--- config.mk ---
export PLATFORM = ihp-sg13g2
export DESIGN_NAME = du_program_loader
export DESIGN_NICKNAME = d
export VERILOG_FILES = /design/src/rtl/du_program_loader_pkg.sv /design/src/rtl/du_word_assembler.sv /design/src/rtl/du_program_loader.sv
export SDC_FILE = /design/constraint.sdc
export NUM_CORES = 1
export LEC_CHECK = 0
export ABC_AREA = 1
export BUFFER_PORTS_ARGS = -buffer_cell sg13g2_buf_2
export CELL_PAD_IN_SITES_DETAIL_PLACEMENT = 0
export CELL_PAD_IN_SITES_GLOBAL_PLACEMENT = 2
export CORE_MARGIN = 25
export CORE_UTILIZATION = 40
export DETAILED_ROUTE_END_ITERATION = 7
export PLACE_DENSITY_LB_ADDON = 0.2
export SKIP_CTS_REPAIR_TIMING = 1
export SLEW_MARGIN = 20
export SYNTH_ARGS = -nofsm -noshare
export SYNTH_HDL_FRONTEND = slang
export SYNTH_SLANG_ARGS = --single-unit
--- constraint.sdc ---
create_clock -name clock -period 2.55 [get_ports clock]
set_input_delay 0.765 -clock clock [delete_from_list [all_inputs] [get_ports clock]]
set_output_delay 0.765 -clock clock [all_outputs]
set_load 0.02 [all_outputs]
--- src/rtl/du_program_loader_pkg.sv ---
// Shared constants and state encoding for the debug-unit program loader.
package du_program_loader_pkg;

  localparam logic [7:0] CMD_LOAD = 8'h4C;  // 'L'
  localparam logic [7:0] CMD_RUN  = 8'h52;  // 'R'
  localparam logic [5:0] OP_HALT  = 6'b111111;

  typedef enum logic [1:0] {
    ST_IDLE  = 2'd0,
    ST_LOAD  = 2'd1,
    ST_WRITE = 2'd2,
    ST_RUN   = 2'd3
  } state_e;

  function automatic logic is_halt(input logic [5:0] opcode);
    return opcode == OP_HALT;
  endfunction

endpackage

--- src/rtl/du_word_assembler.sv ---
// Packs a UART byte stream MSB-first into instruction words; the completed
// word and its valid flag are presented in the same cycle as the last byte.
module du_word_assembler #(
  parameter int NB_INST = 32,
  parameter int NB_BYTE = 8
) (
  input  logic               clock,
  input  logic               i_reset_n,
  input  logic [NB_BYTE-1:0] i_byte,
  input  logic               i_strobe,
  input  logic               i_clear,
  output logic [NB_INST-1:0] o_word,
  output logic               o_word_valid
);

  localparam int NBYTES = NB_INST / NB_BYTE;
  localparam int CW     = (NBYTES > 1) ? $clog2(NBYTES) : 1;
  localparam logic [CW-1:0] LAST = CW'(NBYTES - 1);

  logic [NB_INST-1:0] word_r;
  logic [CW-1:0]      cnt;

  // Exposing the shifted word combinationally lets the top register it
  // straight into the write port on the edge that captures the last byte.
  assign o_word       = {word_r[NB_INST-NB_BYTE-1:0], i_byte};
  assign o_word_valid = i_strobe && !i_clear && (cnt == LAST);

  always_ff @(posedge clock or negedge i_reset_n) begin
    if (!i_reset_n) begin
      word_r <= '0;
      cnt    <= '0;
    end else if (i_clear) begin
      word_r <= '0;
      cnt    <= '0;
    end else if (i_strobe) begin
      word_r <= o_word;
      cnt    <= cnt + 1'b1;
    end
  end

endmodule

--- src/rtl/du_program_loader.sv ---
// UART-driven instruction loader: L loads words until HALT (or memory full),
// R runs the pipeline until it reports halt.
module du_program_loader
  import du_program_loader_pkg::*;
#(
  parameter int ADDRWIDTH = 8,
  parameter int NB_INST   = 32,
  parameter int NB_BYTE   = 8
) (
  input  logic                 clock,
  input  logic                 i_reset_n,
  input  logic [NB_BYTE-1:0]   i_rx_data,
  input  logic                 i_rx_done,
  input  logic                 i_halt,
  output logic [NB_INST-1:0]   o_inst_load,
  output logic [ADDRWIDTH-1:0] o_addr_inst_load,
  output logic                 o_en_write,
  output logic                 o_debug_unit,
  output logic                 o_enable_pipe,
  output logic                 o_en_read,
  output logic                 o_load_done,
  output logic                 o_overflow
);

  localparam logic [ADDRWIDTH-1:0] ADDR_MAX = {ADDRWIDTH{1'b1}};

  state_e               state, state_n;
  logic [ADDRWIDTH-1:0] addr_n;
  logic [NB_INST-1:0]   inst_n;
  logic                 wr_n, dbg_n, en_n, done_n, ovf_n;
  logic                 asm_clear;
  logic [NB_INST-1:0]   asm_word;
  logic                 asm_valid;

  du_word_assembler #(
    .NB_INST (NB_INST),
    .NB_BYTE (NB_BYTE)
  ) u_asm (
    .clock        (clock),
    .i_reset_n    (i_reset_n),
    .i_byte       (i_rx_data),
    .i_strobe     (i_rx_done),
    .i_clear      (asm_clear),
    .o_word       (asm_word),
    .o_word_valid (asm_valid)
  );

  always_comb begin
    state_n   = state;
    addr_n    = o_addr_inst_load;
    inst_n    = '0;
    wr_n      = 1'b0;
    dbg_n     = o_debug_unit;
    en_n      = 1'b0;
    done_n    = o_load_done;
    ovf_n     = o_overflow;
    asm_clear = 1'b1;
    case (state)
      ST_IDLE: begin
        if (i_rx_done && i_rx_data == CMD_LOAD) begin
          state_n = ST_LOAD;
          addr_n  = '0;
          done_n  = 1'b0;
          ovf_n   = 1'b0;
          dbg_n   = 1'b1;
        end else if (i_rx_done && i_rx_data == CMD_RUN && o_load_done) begin
          state_n = ST_RUN;
          en_n    = 1'b1;
        end
      end
      ST_LOAD: begin
        asm_clear = 1'b0;
        if (asm_valid) begin
          state_n = ST_WRITE;
          wr_n    = 1'b1;
          inst_n  = asm_word;
        end
      end
      ST_WRITE: begin
        // Assembler stays live so a byte landing here starts the next word.
        asm_clear = 1'b0;
        if (is_halt(o_inst_load[NB_INST-1 -: 6])) begin
          state_n = ST_IDLE;
          done_n  = 1'b1;
          dbg_n   = 1'b0;
          addr_n  = o_addr_inst_load + 1'b1;
        end else if (o_addr_inst_load == ADDR_MAX) begin
          state_n = ST_IDLE;
          ovf_n   = 1'b1;
          dbg_n   = 1'b0;
        end else begin
          state_n = ST_LOAD;
          addr_n  = o_addr_inst_load + 1'b1;
        end
      end
      ST_RUN: begin
        en_n = !i_halt;
        if (i_halt) state_n = ST_IDLE;
      end
      default: state_n = ST_IDLE;
    endcase
  end

  always_ff @(posedge clock or negedge i_reset_n) begin
    if (!i_reset_n) begin
      state            <= ST_IDLE;
      o_inst_load      <= '0;
      o_addr_inst_load <= '0;
      o_en_write       <= 1'b0;
      o_debug_unit     <= 1'b0;
      o_enable_pipe    <= 1'b0;
      o_en_read        <= 1'b0;
      o_load_done      <= 1'b0;
      o_overflow       <= 1'b0;
    end else begin
      state            <= state_n;
      o_inst_load      <= inst_n;
      o_addr_inst_load <= addr_n;
      o_en_write       <= wr_n;
      o_debug_unit     <= dbg_n;
      o_enable_pipe    <= en_n;
      o_en_read        <= en_n;
      o_load_done      <= done_n;
      o_overflow       <= ovf_n;
    end
  end

endmodule

--- ihp-sg13g2_excerpts/config.mk ---
# Some lines of ihp-sg13g2/config.mk
# A value set with ?= is a default, which the design's own settings replace.
export DONT_USE_CELLS += \
sg13g2_lgcp_1 \
sg13g2_sighold \
sg13g2_slgcp_1 \
sg13g2_dfrbp_2
export CORE_MARGIN ?= 17.5
export PLACE_DENSITY ?= 0.65
export MIN_ROUTING_LAYER    ?= Metal2
export MAX_ROUTING_LAYER    ?= Metal5
--- ihp-sg13g2_excerpts/tech.lef ---
# Some lines of ihp-sg13g2/lef/sg13g2_tech.lef
LAYER Metal2
  TYPE ROUTING ;
  DIRECTION VERTICAL ;
  PITCH 0.48 ;
  WIDTH 0.20 ;
END Metal2
LAYER Metal3
  TYPE ROUTING ;
  DIRECTION HORIZONTAL ;
  PITCH 0.42 ;
  WIDTH 0.20 ;
END Metal3
LAYER Metal4
  TYPE ROUTING ;
  DIRECTION VERTICAL ;
  PITCH 0.48 ;
  WIDTH 0.20 ;
END Metal4
LAYER Metal5
  TYPE ROUTING ;
  DIRECTION HORIZONTAL ;
  PITCH 0.42 ;
  WIDTH 0.20 ;
END Metal5
# Some lines of ihp-sg13g2/lef/sg13g2_stdcell.lef
SITE CoreSite
  CLASS CORE ;
  SIZE 0.48 BY 3.78 ;
END CoreSite
--- ihp-sg13g2_excerpts/setRC.tcl ---
# Some lines of ihp-sg13g2/setRC.tcl
# Resistance in kohm and capacitance in pF, per um of wire. Final timing uses extracted values instead.
set_layer_rc -layer Metal2 -resistance 2.53519E-03 -capacitance 1.69121E-04
set_layer_rc -layer Metal3 -resistance 1.54329E-03 -capacitance 1.82832E-04
set_layer_rc -layer Metal4 -resistance 6.31424E-04 -capacitance 1.66454E-04
set_layer_rc -layer Metal5 -resistance 6.84051E-04 -capacitance 8.57431E-05
set_wire_rc -signal -resistance 2.07259E-03 -capacitance 1.73072E-04
set_wire_rc -clock -resistance 2.48603E-03 -capacitance 1.44812E-04
--- ihp-sg13g2_excerpts/cells.lib ---
/* An excerpt, not the whole library; the values are those that the flow read. It holds, for a
   selection of cell families, the type with the most total area after synthesis (run 1). It also
   covers part of the worst setup path after synthesis (run 1). Some of that path's arcs have their
   delay table, in full. Further tables are examples, with their first few index points only.
   Everything else is left out. */
/* ihp-sg13g2/lib/sg13g2_stdcell_typ_1p20V_25C.lib */
library (sg13g2_stdcell_typ_1p20V_25C) {
  delay_model : table_lookup;
  capacitive_load_unit (1,pf);
  leakage_power_unit : "1pW";
  time_unit : "1ns";
  voltage_unit : "1V";
  input_threshold_pct_fall : 50;
  input_threshold_pct_rise : 50;
  nom_temperature : 25;
  nom_voltage : 1.2;
  output_threshold_pct_fall : 50;
  output_threshold_pct_rise : 50;
  slew_lower_threshold_pct_fall : 20;
  slew_lower_threshold_pct_rise : 20;
  slew_upper_threshold_pct_fall : 80;
  slew_upper_threshold_pct_rise : 80;
  operating_conditions (sg13g2_stdcell_typ_1p20V_25C) {
    process : 1;
    temperature : 25;
    voltage : 1.2;
  }
  power_lut_template (POWER_7x7ds1) {
    variable_1 : input_transition_time;
    variable_2 : total_output_net_capacitance;
  }
  lu_table_template (TIMING_DELAY_7x7ds1) {
    variable_1 : input_net_transition;
    variable_2 : total_output_net_capacitance;
  }
  power_lut_template (passive_POWER_7x1ds1) {
    variable_1 : input_transition_time;
  }
  cell (sg13g2_a21oi_2) {
    area : 14.5152;
    pin (Y) {
      direction : "output";
      function : "!((A1*A2)+B1)";
      max_capacitance : 0.6;
      timing () {
        related_pin : "A1";
        timing_sense : negative_unate;
        timing_type : combinational;
        cell_rise (TIMING_DELAY_7x7ds1) {
          index_1 ("0.0186, 0.0966, 0.174, 0.3294, 0.6408, 1.263, 2.5074");
          index_2 ("0.001, 0.0468, 0.078, 0.1296, 0.216, 0.36, 0.6");
          values ( \
            "0.0426892, 0.17852, 0.269002, 0.418546, 0.668609, 1.08553, 1.78121", \
            "0.0672979, 0.210893, 0.301835, 0.45173, 0.702437, 1.11971, 1.81559", \
            "0.0802396, 0.238021, 0.330107, 0.480263, 0.7311, 1.14825, 1.84389", \
            "0.0951889, 0.285704, 0.384, 0.537452, 0.789222, 1.20678, 1.90207", \
            "0.110399, 0.361723, 0.476112, 0.64425, 0.905577, 1.32634, 2.02224", \
            "0.124845, 0.46811, 0.612654, 0.813549, 1.10723, 1.55231, 2.25791", \
            "0.1438, 0.608124, 0.804323, 1.06648, 1.4228, 1.93615, 2.69882" \
          );
        }
      }
    }
    pin (A1) {
      direction : "input";
      capacitance : 0.00581304;
    }
    pin (A2) {
      direction : "input";
      capacitance : 0.00608028;
    }
    pin (B1) {
      direction : "input";
      capacitance : 0.00564011;
    }
  }
  cell (sg13g2_and2_1) {
    area : 9.072;
    pin (X) {
      direction : "output";
      function : "(A*B)";
      max_capacitance : 0.3;
      timing () {
        related_pin : "A";
        timing_sense : positive_unate;
        timing_type : combinational;
        cell_rise (TIMING_DELAY_7x7ds1) {
          index_1 ("0.0186, 0.0966, 0.174, 0.3294, 0.6408, 1.263, 2.5074");
          index_2 ("0.001, 0.0234, 0.039, 0.0648, 0.108, 0.18, 0.3");
          values ( \
            "0.0662975, 0.135082, 0.178785, 0.250414, 0.370133, 0.569514, 0.901405", \
            "0.0984872, 0.168245, 0.211872, 0.283658, 0.403311, 0.603293, 0.934841", \
            "0.119611, 0.190195, 0.234048, 0.305842, 0.425474, 0.624939, 0.957404", \
            "0.149466, 0.222967, 0.266575, 0.337999, 0.457728, 0.657588, 0.989787", \
            "0.189275, 0.270038, 0.31354, 0.384691, 0.503639, 0.703789, 1.03538", \
            "0.24278, 0.336912, 0.380839, 0.4522, 0.570777, 0.769751, 1.10164", \
            "0.314294, 0.430414, 0.478318, 0.550556, 0.670703, 0.870141, 1.2022" \
          );
        }
      }
    }
    pin (A) {
      direction : "input";
      capacitance : 0.00254256;
    }
    pin (B) {
      direction : "input";
      capacitance : 0.00253612;
    }
  }
  cell (sg13g2_dfrbpq_1) {
    area : 48.9888;
    cell_leakage_power : 510.516;
    pin (Q) {
      direction : "output";
      function : "IQ";
      max_capacitance : 0.3;
    }
    pin (CLK) {
      direction : "input";
      capacitance : 0.00276968;
      internal_power () {
        rise_power (passive_POWER_7x1ds1) {
          index_1 ("0.0186, 0.0966");
          values ( \
            "0.0110468, 0.0106605" \
          );
        }
      }
    }
    pin (D) {
      direction : "input";
      capacitance : 0.00141962;
    }
    pin (RESET_B) {
      direction : "input";
      capacitance : 0.00508666;
    }
    ff (IQ,IQN) {
      clear : "RESET_B'";
      clocked_on : "CLK";
      next_state : "D";
    }
  }
  cell (sg13g2_nand3_1) {
    area : 9.072;
    cell_leakage_power : 87.1848;
    pin (Y) {
      direction : "output";
      function : "!(A*B*C)";
      max_capacitance : 0.3;
      internal_power () {
        related_pin : "C";
        rise_power (POWER_7x7ds1) {
          index_1 ("0.0186, 0.0966");
          index_2 ("0.001, 0.0234");
          values ( \
            "0.00232837, 0.00234017", \
            "0.00211818, 0.00223454" \
          );
        }
      }
    }
    pin (A) {
      direction : "input";
      capacitance : 0.00287977;
    }
    pin (B) {
      direction : "input";
      capacitance : 0.00300949;
    }
    pin (C) {
      direction : "input";
      capacitance : 0.00297917;
    }
  }
  cell (sg13g2_o21ai_1) {
    area : 9.072;
    cell_leakage_power : 126.64;
    pin (Y) {
      direction : "output";
      function : "!((A1+A2)*B1)";
      max_capacitance : 0.3;
    }
    pin (A1) {
      direction : "input";
      capacitance : 0.00337155;
    }
    pin (A2) {
      direction : "input";
      capacitance : 0.0033406;
    }
    pin (B1) {
      direction : "input";
      capacitance : 0.00320963;
    }
  }
}
# Yosys cells after proc, flatten, opt, wreduce, memory -nomap -nowiden
# Index checks and enable logic that the tools add are counted.
dict set report classes {
  add_sub_neg 2
  n_eq_ne 18
  muxes 32
  n_reduce_logical 14
}
# op count
set op_table {}
lappend op_table {{2-to-1 mux 32 bit} 2}
lappend op_table {{2-to-1 mux 24 bit} 2}
lappend op_table {{2-to-1 mux 8 bit} 3}
lappend op_table {{equality test 8 x 7 -> 1 bit, second input constant} 2}
lappend op_table {{case mux 8 bit (2 select lines)} 1}
lappend op_table {{2-to-1 mux 1 bit} 13}
lappend op_table {{2-to-1 mux 2 bit} 6}
lappend op_table {{!= test 2 bit, second input constant} 6}
lappend op_table {{AND reduction 3 bit} 4}
lappend op_table {{!= test 3 bit, second input constant} 3}
lappend op_table {{adder 8 x 1 -> 8 bit, second input constant} 1}
lappend op_table {{equality test 8 bit, second input constant} 1}
lappend op_table {{case mux 1 bit (2 select lines)} 4}
lappend op_table {{case mux 2 bit (4 select lines)} 1}
lappend op_table {{equality test 2 bit, second input constant} 3}
lappend op_table {{equality test 6 bit, second input constant} 1}
lappend op_table {{logical AND 1 bit} 5}
lappend op_table {{AND reduction 4 bit} 1}
lappend op_table {{adder 2 x 1 -> 2 bit, second input constant} 1}
lappend op_table {{equality test 2 x 1 -> 1 bit, second input constant} 1}
lappend op_table {{logical NOT 2 bit} 1}
lappend op_table {{!= test 2 x 1 -> 1 bit, second input constant} 1}
lappend op_table {{nonzero test 2 bit} 1}
lappend op_table {{OR reduction 2 bit} 1}
lappend op_table {{logical NOT 1 bit} 1}
dict set report word_totals {
  reg_bits 73
  input_bits 12
  elab_cells 76
}

# Logic depth before layout (Yosys ltp)
# Gate-level depths: netlist (run 1).
dict set report depth {
  ltp_word 6
  mapped_depth 9
}

# By module
# From an unflattened synthesis (run 1), not the netlist that was laid out.
dict set report unflattened {
  cells_unflattened 306
  area_unflattened_um2 5474.0
}
# mod n_inst cells_per_inst area_each_um2 seq_area_each_um2
set by_module_without_submodules {}
lappend by_module_without_submodules {du_program_loader 1 182 3418.3 2302.5}
lappend by_module_without_submodules {du_word_assembler 1 124 2055.7 1273.7}

# Worst setup path after synthesis (run 1)
# OpenSTA, ideal clock, no wires.
dict set report synth_path {
  path_kind {input -> register}
  start {in i_rx_done}
  end {reg o_load_done}
  arrival_ns 1.439
  required_time_ns 2.419
  setup_slack_ns 0.980
  stages 8
  path_buffers 1
  cell_sequence {buf_8 inv_2 nor3_2 and2_1 nand2_2 a21oi_2 nand2_2 o21ai_1}
}
dict set report synth_via {
  elab_chain_len 3
}
# item line
set synth_rtl {}
lappend synth_rtl {{start, declared} du_program_loader.sv:13} ;# input logic i_rx_done,
lappend synth_rtl {{logical AND 1 bit} du_program_loader.sv:60} ;# if (i_rx_done && i_rx_data == CMD_LOAD) begin
lappend synth_rtl {{!= test 2 bit (no source line)} -}
lappend synth_rtl {{AND reduction 3 bit (no source line)} -}
lappend synth_rtl {{end signal, assigned} du_program_loader.sv:123} ;# o_load_done <= done_n;
lappend synth_rtl {{end, declared} du_program_loader.sv:21} ;# output logic o_load_done,
# No other way between the ends.
# A chain may end at the register's enable or synchronous reset.

# Worst setup path after layout (run 1)
dict set report layout_path {
  start {reg state[1]}
  end {reg u_asm.word_r[1]}
}
dict set report layout_via {
  elab_chain_len 3
  word_cells_on_any_way 5
}
# item line
set layout_rtl {}
lappend layout_rtl {{start, declared} du_program_loader.sv:27} ;# state_e state, state_n;
lappend layout_rtl {{start signal, assigned} du_program_loader.sv:116} ;# state <= state_n;
lappend layout_rtl {{equality test 2 bit or equality test 2 x 1 -> 1 bit (tied branches)} du_program_loader.sv:58} ;# case (state)
lappend layout_rtl {{OR reduction 2 bit (no source line) (*)} -}
lappend layout_rtl {{!= test 2 x 1 -> 1 bit (no source line) or 2-to-1 mux 24 bit (tied branches)} -}
lappend layout_rtl {{end signal, assigned} du_word_assembler.sv:36} ;# word_r <= o_word;
lappend layout_rtl {{end, declared} du_word_assembler.sv:20} ;# logic [NB_INST-1:0] word_r;
# Mark *: on every way between the ends. The rest lies on a longest branch, timed or not.

# Cells and area after synthesis (run 1), for the excerpt's cell types
# lib_cell count area_um2
set synth_cell_usage {}
lappend synth_cell_usage {dfrbpq_1 73 3576.2}
lappend synth_cell_usage {nand3_1 41 372.0}
lappend synth_cell_usage {o21ai_1 30 272.2}
lappend synth_cell_usage {a21oi_2 2 29.0}
lappend synth_cell_usage {and2_1 1 9.1}
lappend synth_cell_usage {{types not in the excerpt (22)} 147 1128.6}
lappend synth_cell_usage {{all cells} 294 5387.0}

# Worst setup path after synthesis (run 1), arc by arc
# OpenSTA, ideal clock, no wires.
dict set report synth_launch {
  path_kind {input -> register}
  port_arrival_ns 0.7650
}
# lib_cell pins edges input_transition_ns output_load_pF cell_delay_ns out_arrival_ns
set synth_path_arcs {}
lappend synth_path_arcs {buf_8 {A -> X} {rise -> rise} 0.0000 0.0341 0.0598 0.8248}
lappend synth_path_arcs {inv_2 {A -> Y} {rise -> fall} 0.0296 0.0083 0.0289 0.8537}
lappend synth_path_arcs {nor3_2 {C -> Y} {fall -> rise} 0.0207 0.0057 0.0680 0.9217}
lappend synth_path_arcs {and2_1 {A -> X} {rise -> rise} 0.0718 0.0060 0.1036 1.0253}
lappend synth_path_arcs {nand2_2 {B -> Y} {rise -> fall} 0.0394 0.0118 0.0641 1.0895}
lappend synth_path_arcs {a21oi_2 {A1 -> Y} {fall -> rise} 0.0693 0.0206 0.1188 1.2083}
lappend synth_path_arcs {nand2_2 {A -> Y} {rise -> fall} 0.1136 0.0314 0.1352 1.3435}
lappend synth_path_arcs {o21ai_1 {A2 -> Y} {fall -> rise} 0.1144 0.0014 0.0957 1.4392}
dict set report synth_path_end {
  arrival_ns 1.4392
  required_time_ns 2.4193
  setup_slack_ns 0.9801
}

==> impl_metrics.py, run 1 <==
metrics = {
    "floorplan": {
        "initial_core_util": 0.4124,
        "nWellTaps": 0,
        "pin_count": 58,
        "die_h_um": 166.1,
        "rows": 30,
        "fp.dieArea_mm2": 0.02757,
        "core_area_mm2": 0.01306,
        "die_w_um": 166.1,
    },
    "synthesis": {
        "synth_compound_area_frac": 0.06433,
        "synth_mux_area_frac": 0,
        "synth.distinct_cells": 27,
        "synth_comb_area_leader": "simple AND/OR/NAND/NOR gates",
        "yosys.area_share.simple": 0.2014,
        "syn_avg_cell_area_um2": 18.32,
        "synth_area_mm2": 0.005387,
        "yosysSeqAreaShare": 0.6639,
        "yosys_warnings": 1,
        "syn-num-nets": 306,
        "netlist_instances": 294,
        "yosys_register_bits": 73,
        "synth_xor_area_frac": 0.002695,
    },
    "outcome": {
        "violations": "max-fanout violations",
        "status": "finished, violations left",
    },
    "power": {
        "powerDensity_mw_per_mm2": 483.6,
        "finalPower_mw": 3.106,
        "p_leak_nw": 442.4,
        "irDropWorstVdd_mv": 8.910,
    },
    "detailed_routing": {
        "drc_errors": 0,
        "via_count": 2106,
        "firstDrtPassIters": 4,
        "finalWirelength_mm": 9.671,
        "wl_metal4_um": 23,
        "drt.antenna.violating_nets": 0,
        "first_iter_violations": 81,
        "wl_per_cell_um": 24.73,
        "avgViaCountPerCell": 5.386,
        "wl_metal3_mm": 4.499,
        "wl_metal2_mm": 5.148,
    },
    "clocking": {
        "htreeDepth": 4,
        "cts_num_sinks": 73,
        "cts_tree": "done",
        "cts_buffers": 17,
        "cts_max_path_buffers": 2,
        "path_clk_slew_ns": 0.03,
        "insertion_delay_ns": 0.33,
        "cts-root-buf": "buf_4",
    },
    "worst_setup_path": {
        "worst-path-stages": 9,
        "crit_required_ns": 2.75,
        "reg2reg_slack_ns": 0.98,
        "path_class": "register to register",
        "cp_slowest_stage_delay_ns": 0.26,
        "critical_path.startpoint_type": "register",
        "cpMostUsedCell": "buf_1",
        "path_max_fanout": 8,
        "cp_data_arrival_time_ns": 1.77,
        "endpoint": "u_asm.word_r[1]",
        "worstReg2RegStart": "state[1]",
        "crit_slowest_cell": "nor2_1",
        "crit_chain": "inv_4 > nor2_1 > nor2_1 > inv_2 > buf_1 > buf_1 > buf_1 > nand3_1 > o21ai_1",
        "cp_num_buf_inv": 5,
        "crit_path_start": "state[1]",
        "reg2reg_depth": 9,
        "worst_setup_path_end_kind": "register",
        "path_delay_family": "buffers and inverters",
        "reg2reg_to": "u_asm.word_r[1]",
    },
    "timing": {
        "drv_fanout": 1,
        "setup_viol": 0,
        "skew_ns": 0.01011,
        "slew_headroom": 0.8684,
        "hold_violations": 0,
        "post-route-min-period_ns": 1.573,
        "fin_crit_sh": 0.6167,
        "rsz0062_at_grt": "no",
        "setup-tns-final_ns": 0,
        "whs_ns": 0.2653,
        "fmax_ghz": 0.6359,
        "slew_violations": 0,
        "worstMarginPinSlew_ns": 0.3301,
        "fin_ws_ns": 0.9775,
    },
    "cells_and_area": {
        "drive_gt1_frac": 0.2276,
        "n_antenna_cell": 0,
        "layout_common_cells": "73 x dfrbpq_1, 57 x buf_2, 47 x inv_1, 41 x nand3_1, 37 x nor2_1",
        "area_growth_pct": 19.23,
        "layout_commonest_cell": "dfrbpq_1",
        "multi_input_area_mm2": 0.001446,
        "fillers": 771,
        "seq_area_mm2": 0.003576,
        "final_nets": 398,
        "fin_area_mm2": 0.006423,
    },
    "placed_design": {
        "gp_congestion": 0.4920,
        "port_buffers": 57,
        "post-place-ws_ns": 0.7098,
        "post-dp-hpwl_mm": 7.559,
        "dpl_cell_area_mm2": 0.005993,
    },
    "run": {
        "maxCapViolCount": 0,
    },
    "hold_path": {
        "min-delay-start": "u_asm.word_r[20]",
        "hold_path_class": "register to register",
    },
    "grt": {
        "grt_pass1_vias": 2364,
        "grt_pass1_wl_mm": 15.43,
        "grt_use_total": 0.04987,
        "overflow": 0,
        "grt_max_degree": 17,
        "grt_antenna_before_repair": 0,
    },
}
==> cell families after synthesis <==
kind of cell / after synthesis
flops: 73
simple gates: 127
xor+xnor: 1
compound gates: 37
buf+inv: 56
==> per-layer routing <==
metal	vias up	global-route usage	part of all wire
Metal1	1188	-	-
Metal2	908	0.1206	0.53
Metal3	10	0.08285	0.47
Metal4	0	0	0.0024
Metal5	-	0	0
==> cell type report <==
| class | instances | share of cell area |
|---|---|---|
| Clock inverter | 7 | 0.005932 |
| Inverter | 44 | 0.03898 |
| Sequential cell | 73 | 0.5568 |
| Clock buffer | 17 | 0.06102 |
| Multi-Input combinational cell | 165 | 0.2251 |
| Timing Repair Buffer | 85 | 0.1121 |
==> where the power goes <==
group          internal (mW)  switching [mW]
clock                  0.480           0.299
sequential              1.77          0.0683
combinational          0.161           0.324
==> worst min-delay path, stage by stage, from the launching register on <==
cell and delay, ns:
dfrbpq_1 0.17, inv_1 0.04, nor2_1 0.04
==> Yosys cell counts <==
library cell / n / area share
dfrbpq_1: 73 / 0.66
nand3_1: 41 / 0.069
inv_1: 40 / 0.040
nor2_1: 37 / 0.050
o21ai_1: 30 / 0.051
nand2_1: 23 / 0.031
buf_1: 8 / 0.011
nand2_2: 6 / 0.012
a21oi_1: 5 / 0.0084
nand2b_1: 5 / 0.0084
inv_2: 3 / 0.0040
nor2b_1: 3 / 0.0051
a21oi_2: 2 / 0.0054
buf_2: 2 / 0.0034
nor3_1: 2 / 0.0034
nor3_2: 2 / 0.0061
nor4_1: 2 / 0.0040
and2_1: 1 / 0.0017
and3_1: 1 / 0.0024
buf_4: 1 / 0.0027
buf_8: 1 / 0.0044
inv_4: 1 / 0.0020
nand3b_1: 1 / 0.0024
nand4_1: 1 / 0.0020
nor2b_2: 1 / 0.0024
or2_1: 1 / 0.0017
xnor2_1: 1 / 0.0027
==> stage by stage <==
| step | util | cells |
|---|---|---|
| finish | 0.4917 | 391 |
| global route | 0.4917 | 391 |
| CTS | 0.4917 | 391 |
| detailed placement | 0.4588 | 367 |
| global placement | 0.4588 | 367 |
| floorplan | - | 294 |
==> registers in the layout, summed over array words and instances, names as in the netlist <==
| register | cells |
|---|---|
| o_debug_unit | 1 |
| u_asm.word_r | 24 |
| o_en_read | 1 |
| o_overflow | 1 |
| o_addr_inst_load | 8 |
| state | 2 |
| o_en_write | 1 |
| o_inst_load | 32 |
| o_load_done | 1 |
| u_asm.cnt | 2 |
==> worst min path at each step <==
stage / end / slack (ns) / cells past startpoint
finish: o_inst_load[28] / 0.27 / 2
global route: o_inst_load[28] / 0.27 / 2
CTS: o_inst_load[28] / 0.28 / 2
detailed placement: o_inst_load[28] / 0.27 / 2
global placement: o_inst_load[25] / 0.27 / 2
floorplan: o_inst_load[24] / 0.26 / 2
Note: power is estimated with default switching activity, not from simulation.
==> inputs of run 2 (changes only) <==
CORE_UTILIZATION = 33   (was 40)
clock period = 1.4 ns   (was 2.55 ns; I/O delays follow)
==> run 2 against run 1 <==
The run still ends with max-fanout violations unresolved. Count of clock-buffer cells in the layout did not move. First-iteration DRC count down 33%. Register-to-register slack worse by 0.78 ns. Non-clock buffer count is 8 higher. Clock skew shrank 0.0063 ns. Flip-flop and latch count did not move. Die area grew 15%. Clock power rose by 83%. Combinational power increased by 86%. Critical path depth down 1. Critical endpoint is now o_addr_inst_load[2].
==> impl_metrics.py, run 2 (synthesized netlist as in run 1, its figures left out) <==
metrics = {
    "outcome": {
        "status": "finished, violations left",
        "violations": "max-fanout violations",
    },
    "cells_and_area": {
        "final_nets": 406,
        "n_antenna_cell": 0,
        "largest_register": "o_inst_load",
        "layout_commonest_cell": "dfrbpq_1",
        "drive_gt1_frac": 0.2506,
        "fillers": 1008,
        "fin_area_mm2": 0.006559,
        "top_regs": "o_inst_load (32), u_asm.word_r (24), o_addr_inst_load (8)",
        "area_growth_pct": 21.76,
        "final_cells": 399,
        "layout_common_cells": "73 x dfrbpq_1, 60 x buf_2, 47 x inv_1, 41 x nand3_1, 37 x nor2_1",
        "largest_register_ffs": 32,
    },
    "clocking": {
        "cts_num_sinks": 73,
        "cts_tree": "done",
        "cts_buffers": 17,
        "path_clk_slew_ns": 0.03,
        "insertion_delay_ns": 0.33,
        "cts_max_path_buffers": 2,
        "htreeDepth": 4,
        "cts-root-buf": "buf_4",
    },
    "detailed_routing": {
        "avgViaCountPerCell": 5.371,
        "wl_metal4_um": 97,
        "via_count": 2143,
        "first_iter_violations": 54,
        "wl_metal3_mm": 4.582,
        "finalWirelength_mm": 10.36,
        "wl_per_cell_um": 25.96,
        "drc_errors": 0,
        "drt.antenna.violating_nets": 0,
        "wl_metal2_mm": 5.678,
        "firstDrtPassIters": 4,
    },
    "power": {
        "irDropWorstVdd_mv": 6.640,
        "powerDensity_mw_per_mm2": 867.1,
        "p_leak_nw": 609.1,
    },
    "grt": {
        "grt_use_total": 0.04821,
        "grt_pass1_wl_mm": 16.33,
        "grt_max_degree": 17,
        "overflow": 0,
        "grt_pass1_vias": 2391,
        "grt_antenna_before_repair": 0,
    },
    "worst_setup_path": {
        "path_max_fanout": 8,
        "crit_required_ns": 1.61,
        "crit_slowest_cell": "dfrbpq_1",
        "reg2reg_slack_ns": 0.20,
        "path_delay_family": "simple AND/OR/NAND/NOR gates",
        "crit_path_start": "o_addr_inst_load[0]",
        "worstReg2RegStart": "o_addr_inst_load[0]",
        "reg2reg_to": "o_addr_inst_load[2]",
        "critical_path.startpoint_type": "register",
        "crit_chain": "nand2_2 > nor3_2 > nand3_1 > nor2b_2 > nand2_2 > nand2_2 > nand3_1 > nand2_1",
        "cpMostUsedCell": "nand2_2",
        "reg2reg_depth": 8,
        "cp_slowest_stage_delay_ns": 0.24,
        "path_class": "register to register",
        "cp_data_arrival_time_ns": 1.41,
        "worst_setup_path_end_kind": "register",
        "cp_num_buf_inv": 0,
    },
    "placed_design": {
        "dpl_cell_area_mm2": 0.006125,
        "gp_congestion": 0.5048,
        "post-dp-hpwl_mm": 8.060,
        "post-place-ws_ns": -0.005436,
        "port_buffers": 57,
        "dp_cells": 375,
    },
    "timing": {
        "worstMarginPinSlew_ns": 0.2300,
        "fin_crit_sh": 0.8563,
        "slew_headroom": 0.9083,
        "fmax_ghz": 0.8342,
        "setup_viol": 0,
        "post-route-min-period_ns": 1.199,
        "setup-tns-final_ns": 0,
        "slew_violations": 0,
        "fin_ws_ns": 0.2012,
        "whs_ns": 0.2713,
        "drv_fanout": 1,
        "skew_ns": 0.003832,
        "rsz0062_at_grt": "no",
        "hold_violations": 0,
    },
    "floorplan": {
        "pin_count": 58,
        "die_h_um": 177.8,
        "die_w_um": 177.8,
        "initial_core_util": 0.3395,
        "nWellTaps": 0,
        "fp.dieArea_mm2": 0.03160,
        "rows": 33,
        "core_area_mm2": 0.01587,
    },
    "run": {
        "maxCapViolCount": 0,
    },
    "hold_path": {
        "hold_end": "o_inst_load[1]",
        "min-delay-start": "i_rx_data[1]",
        "min_path_cells": 3,
        "hold_path_class": "primary input to register",
    },
}
-- run 2: changes by cell type in the layout (fill, tap and decap cells not counted) --
cell / before / now
buf_2: 57 / 60
buf_4: 1 / 6
buf_1: 28 / 26
nand2_2: 6 / 7
buf_8: 16 / 18
nand2_1: 23 / 22
-- run 2: layer usage --
metal / up-vias / share of wire / global-route usage
Metal1: 1209 / - / -
Metal2: 915 / 0.55 / 0.1210
Metal3: 19 / 0.44 / 0.07674
Metal4: 0 / 0.0094 / 0
Metal5: - / 0 / 0
-- run 2: how the worst max path moves through the flow --
stage                     endpoint  cells after the start
2_1_floorplan          o_load_done                      8
3_3_place_gp   o_addr_inst_load[4]                      8
3_5_place_dp   o_addr_inst_load[0]                      8
4_1_cts           u_asm.word_r[20]                      7
5_1_grt        o_addr_inst_load[5]                      8
6_report       o_addr_inst_load[2]                      8
-- run 2: area by class of cell --
class	instances	area (um2)	area share
clock inverter	7	38.10	0.005809
sequential	73	3576	0.5452
clock buffer	17	391.9	0.05975
timing repair buffer	93	852.8	0.1300
inverter	44	250.4	0.03817
multi-input combinational	165	1450	0.2210
-- run 2: power by group --
| part | internal, mW | switching (mW) |
|---|---|---|
| combinational | 0.310 | 0.592 |
| sequential | 3.23 | 0.127 |
| clock | 0.875 | 0.554 |
-- run 2: through the flow --
step	util	power, mW
final	0.4134	5.687
after global routing	0.4134	5.971
after CTS	0.4132	5.748
after detailed placement	0.3860	4.302
after global placement	0.3856	4.300
after floorplan	-	3.950
-- run 2: worst min-delay path, cell delays in order --
cell,delay [ns]
buf_2,0.08
inv_1,0.03
nor2_1,0.03
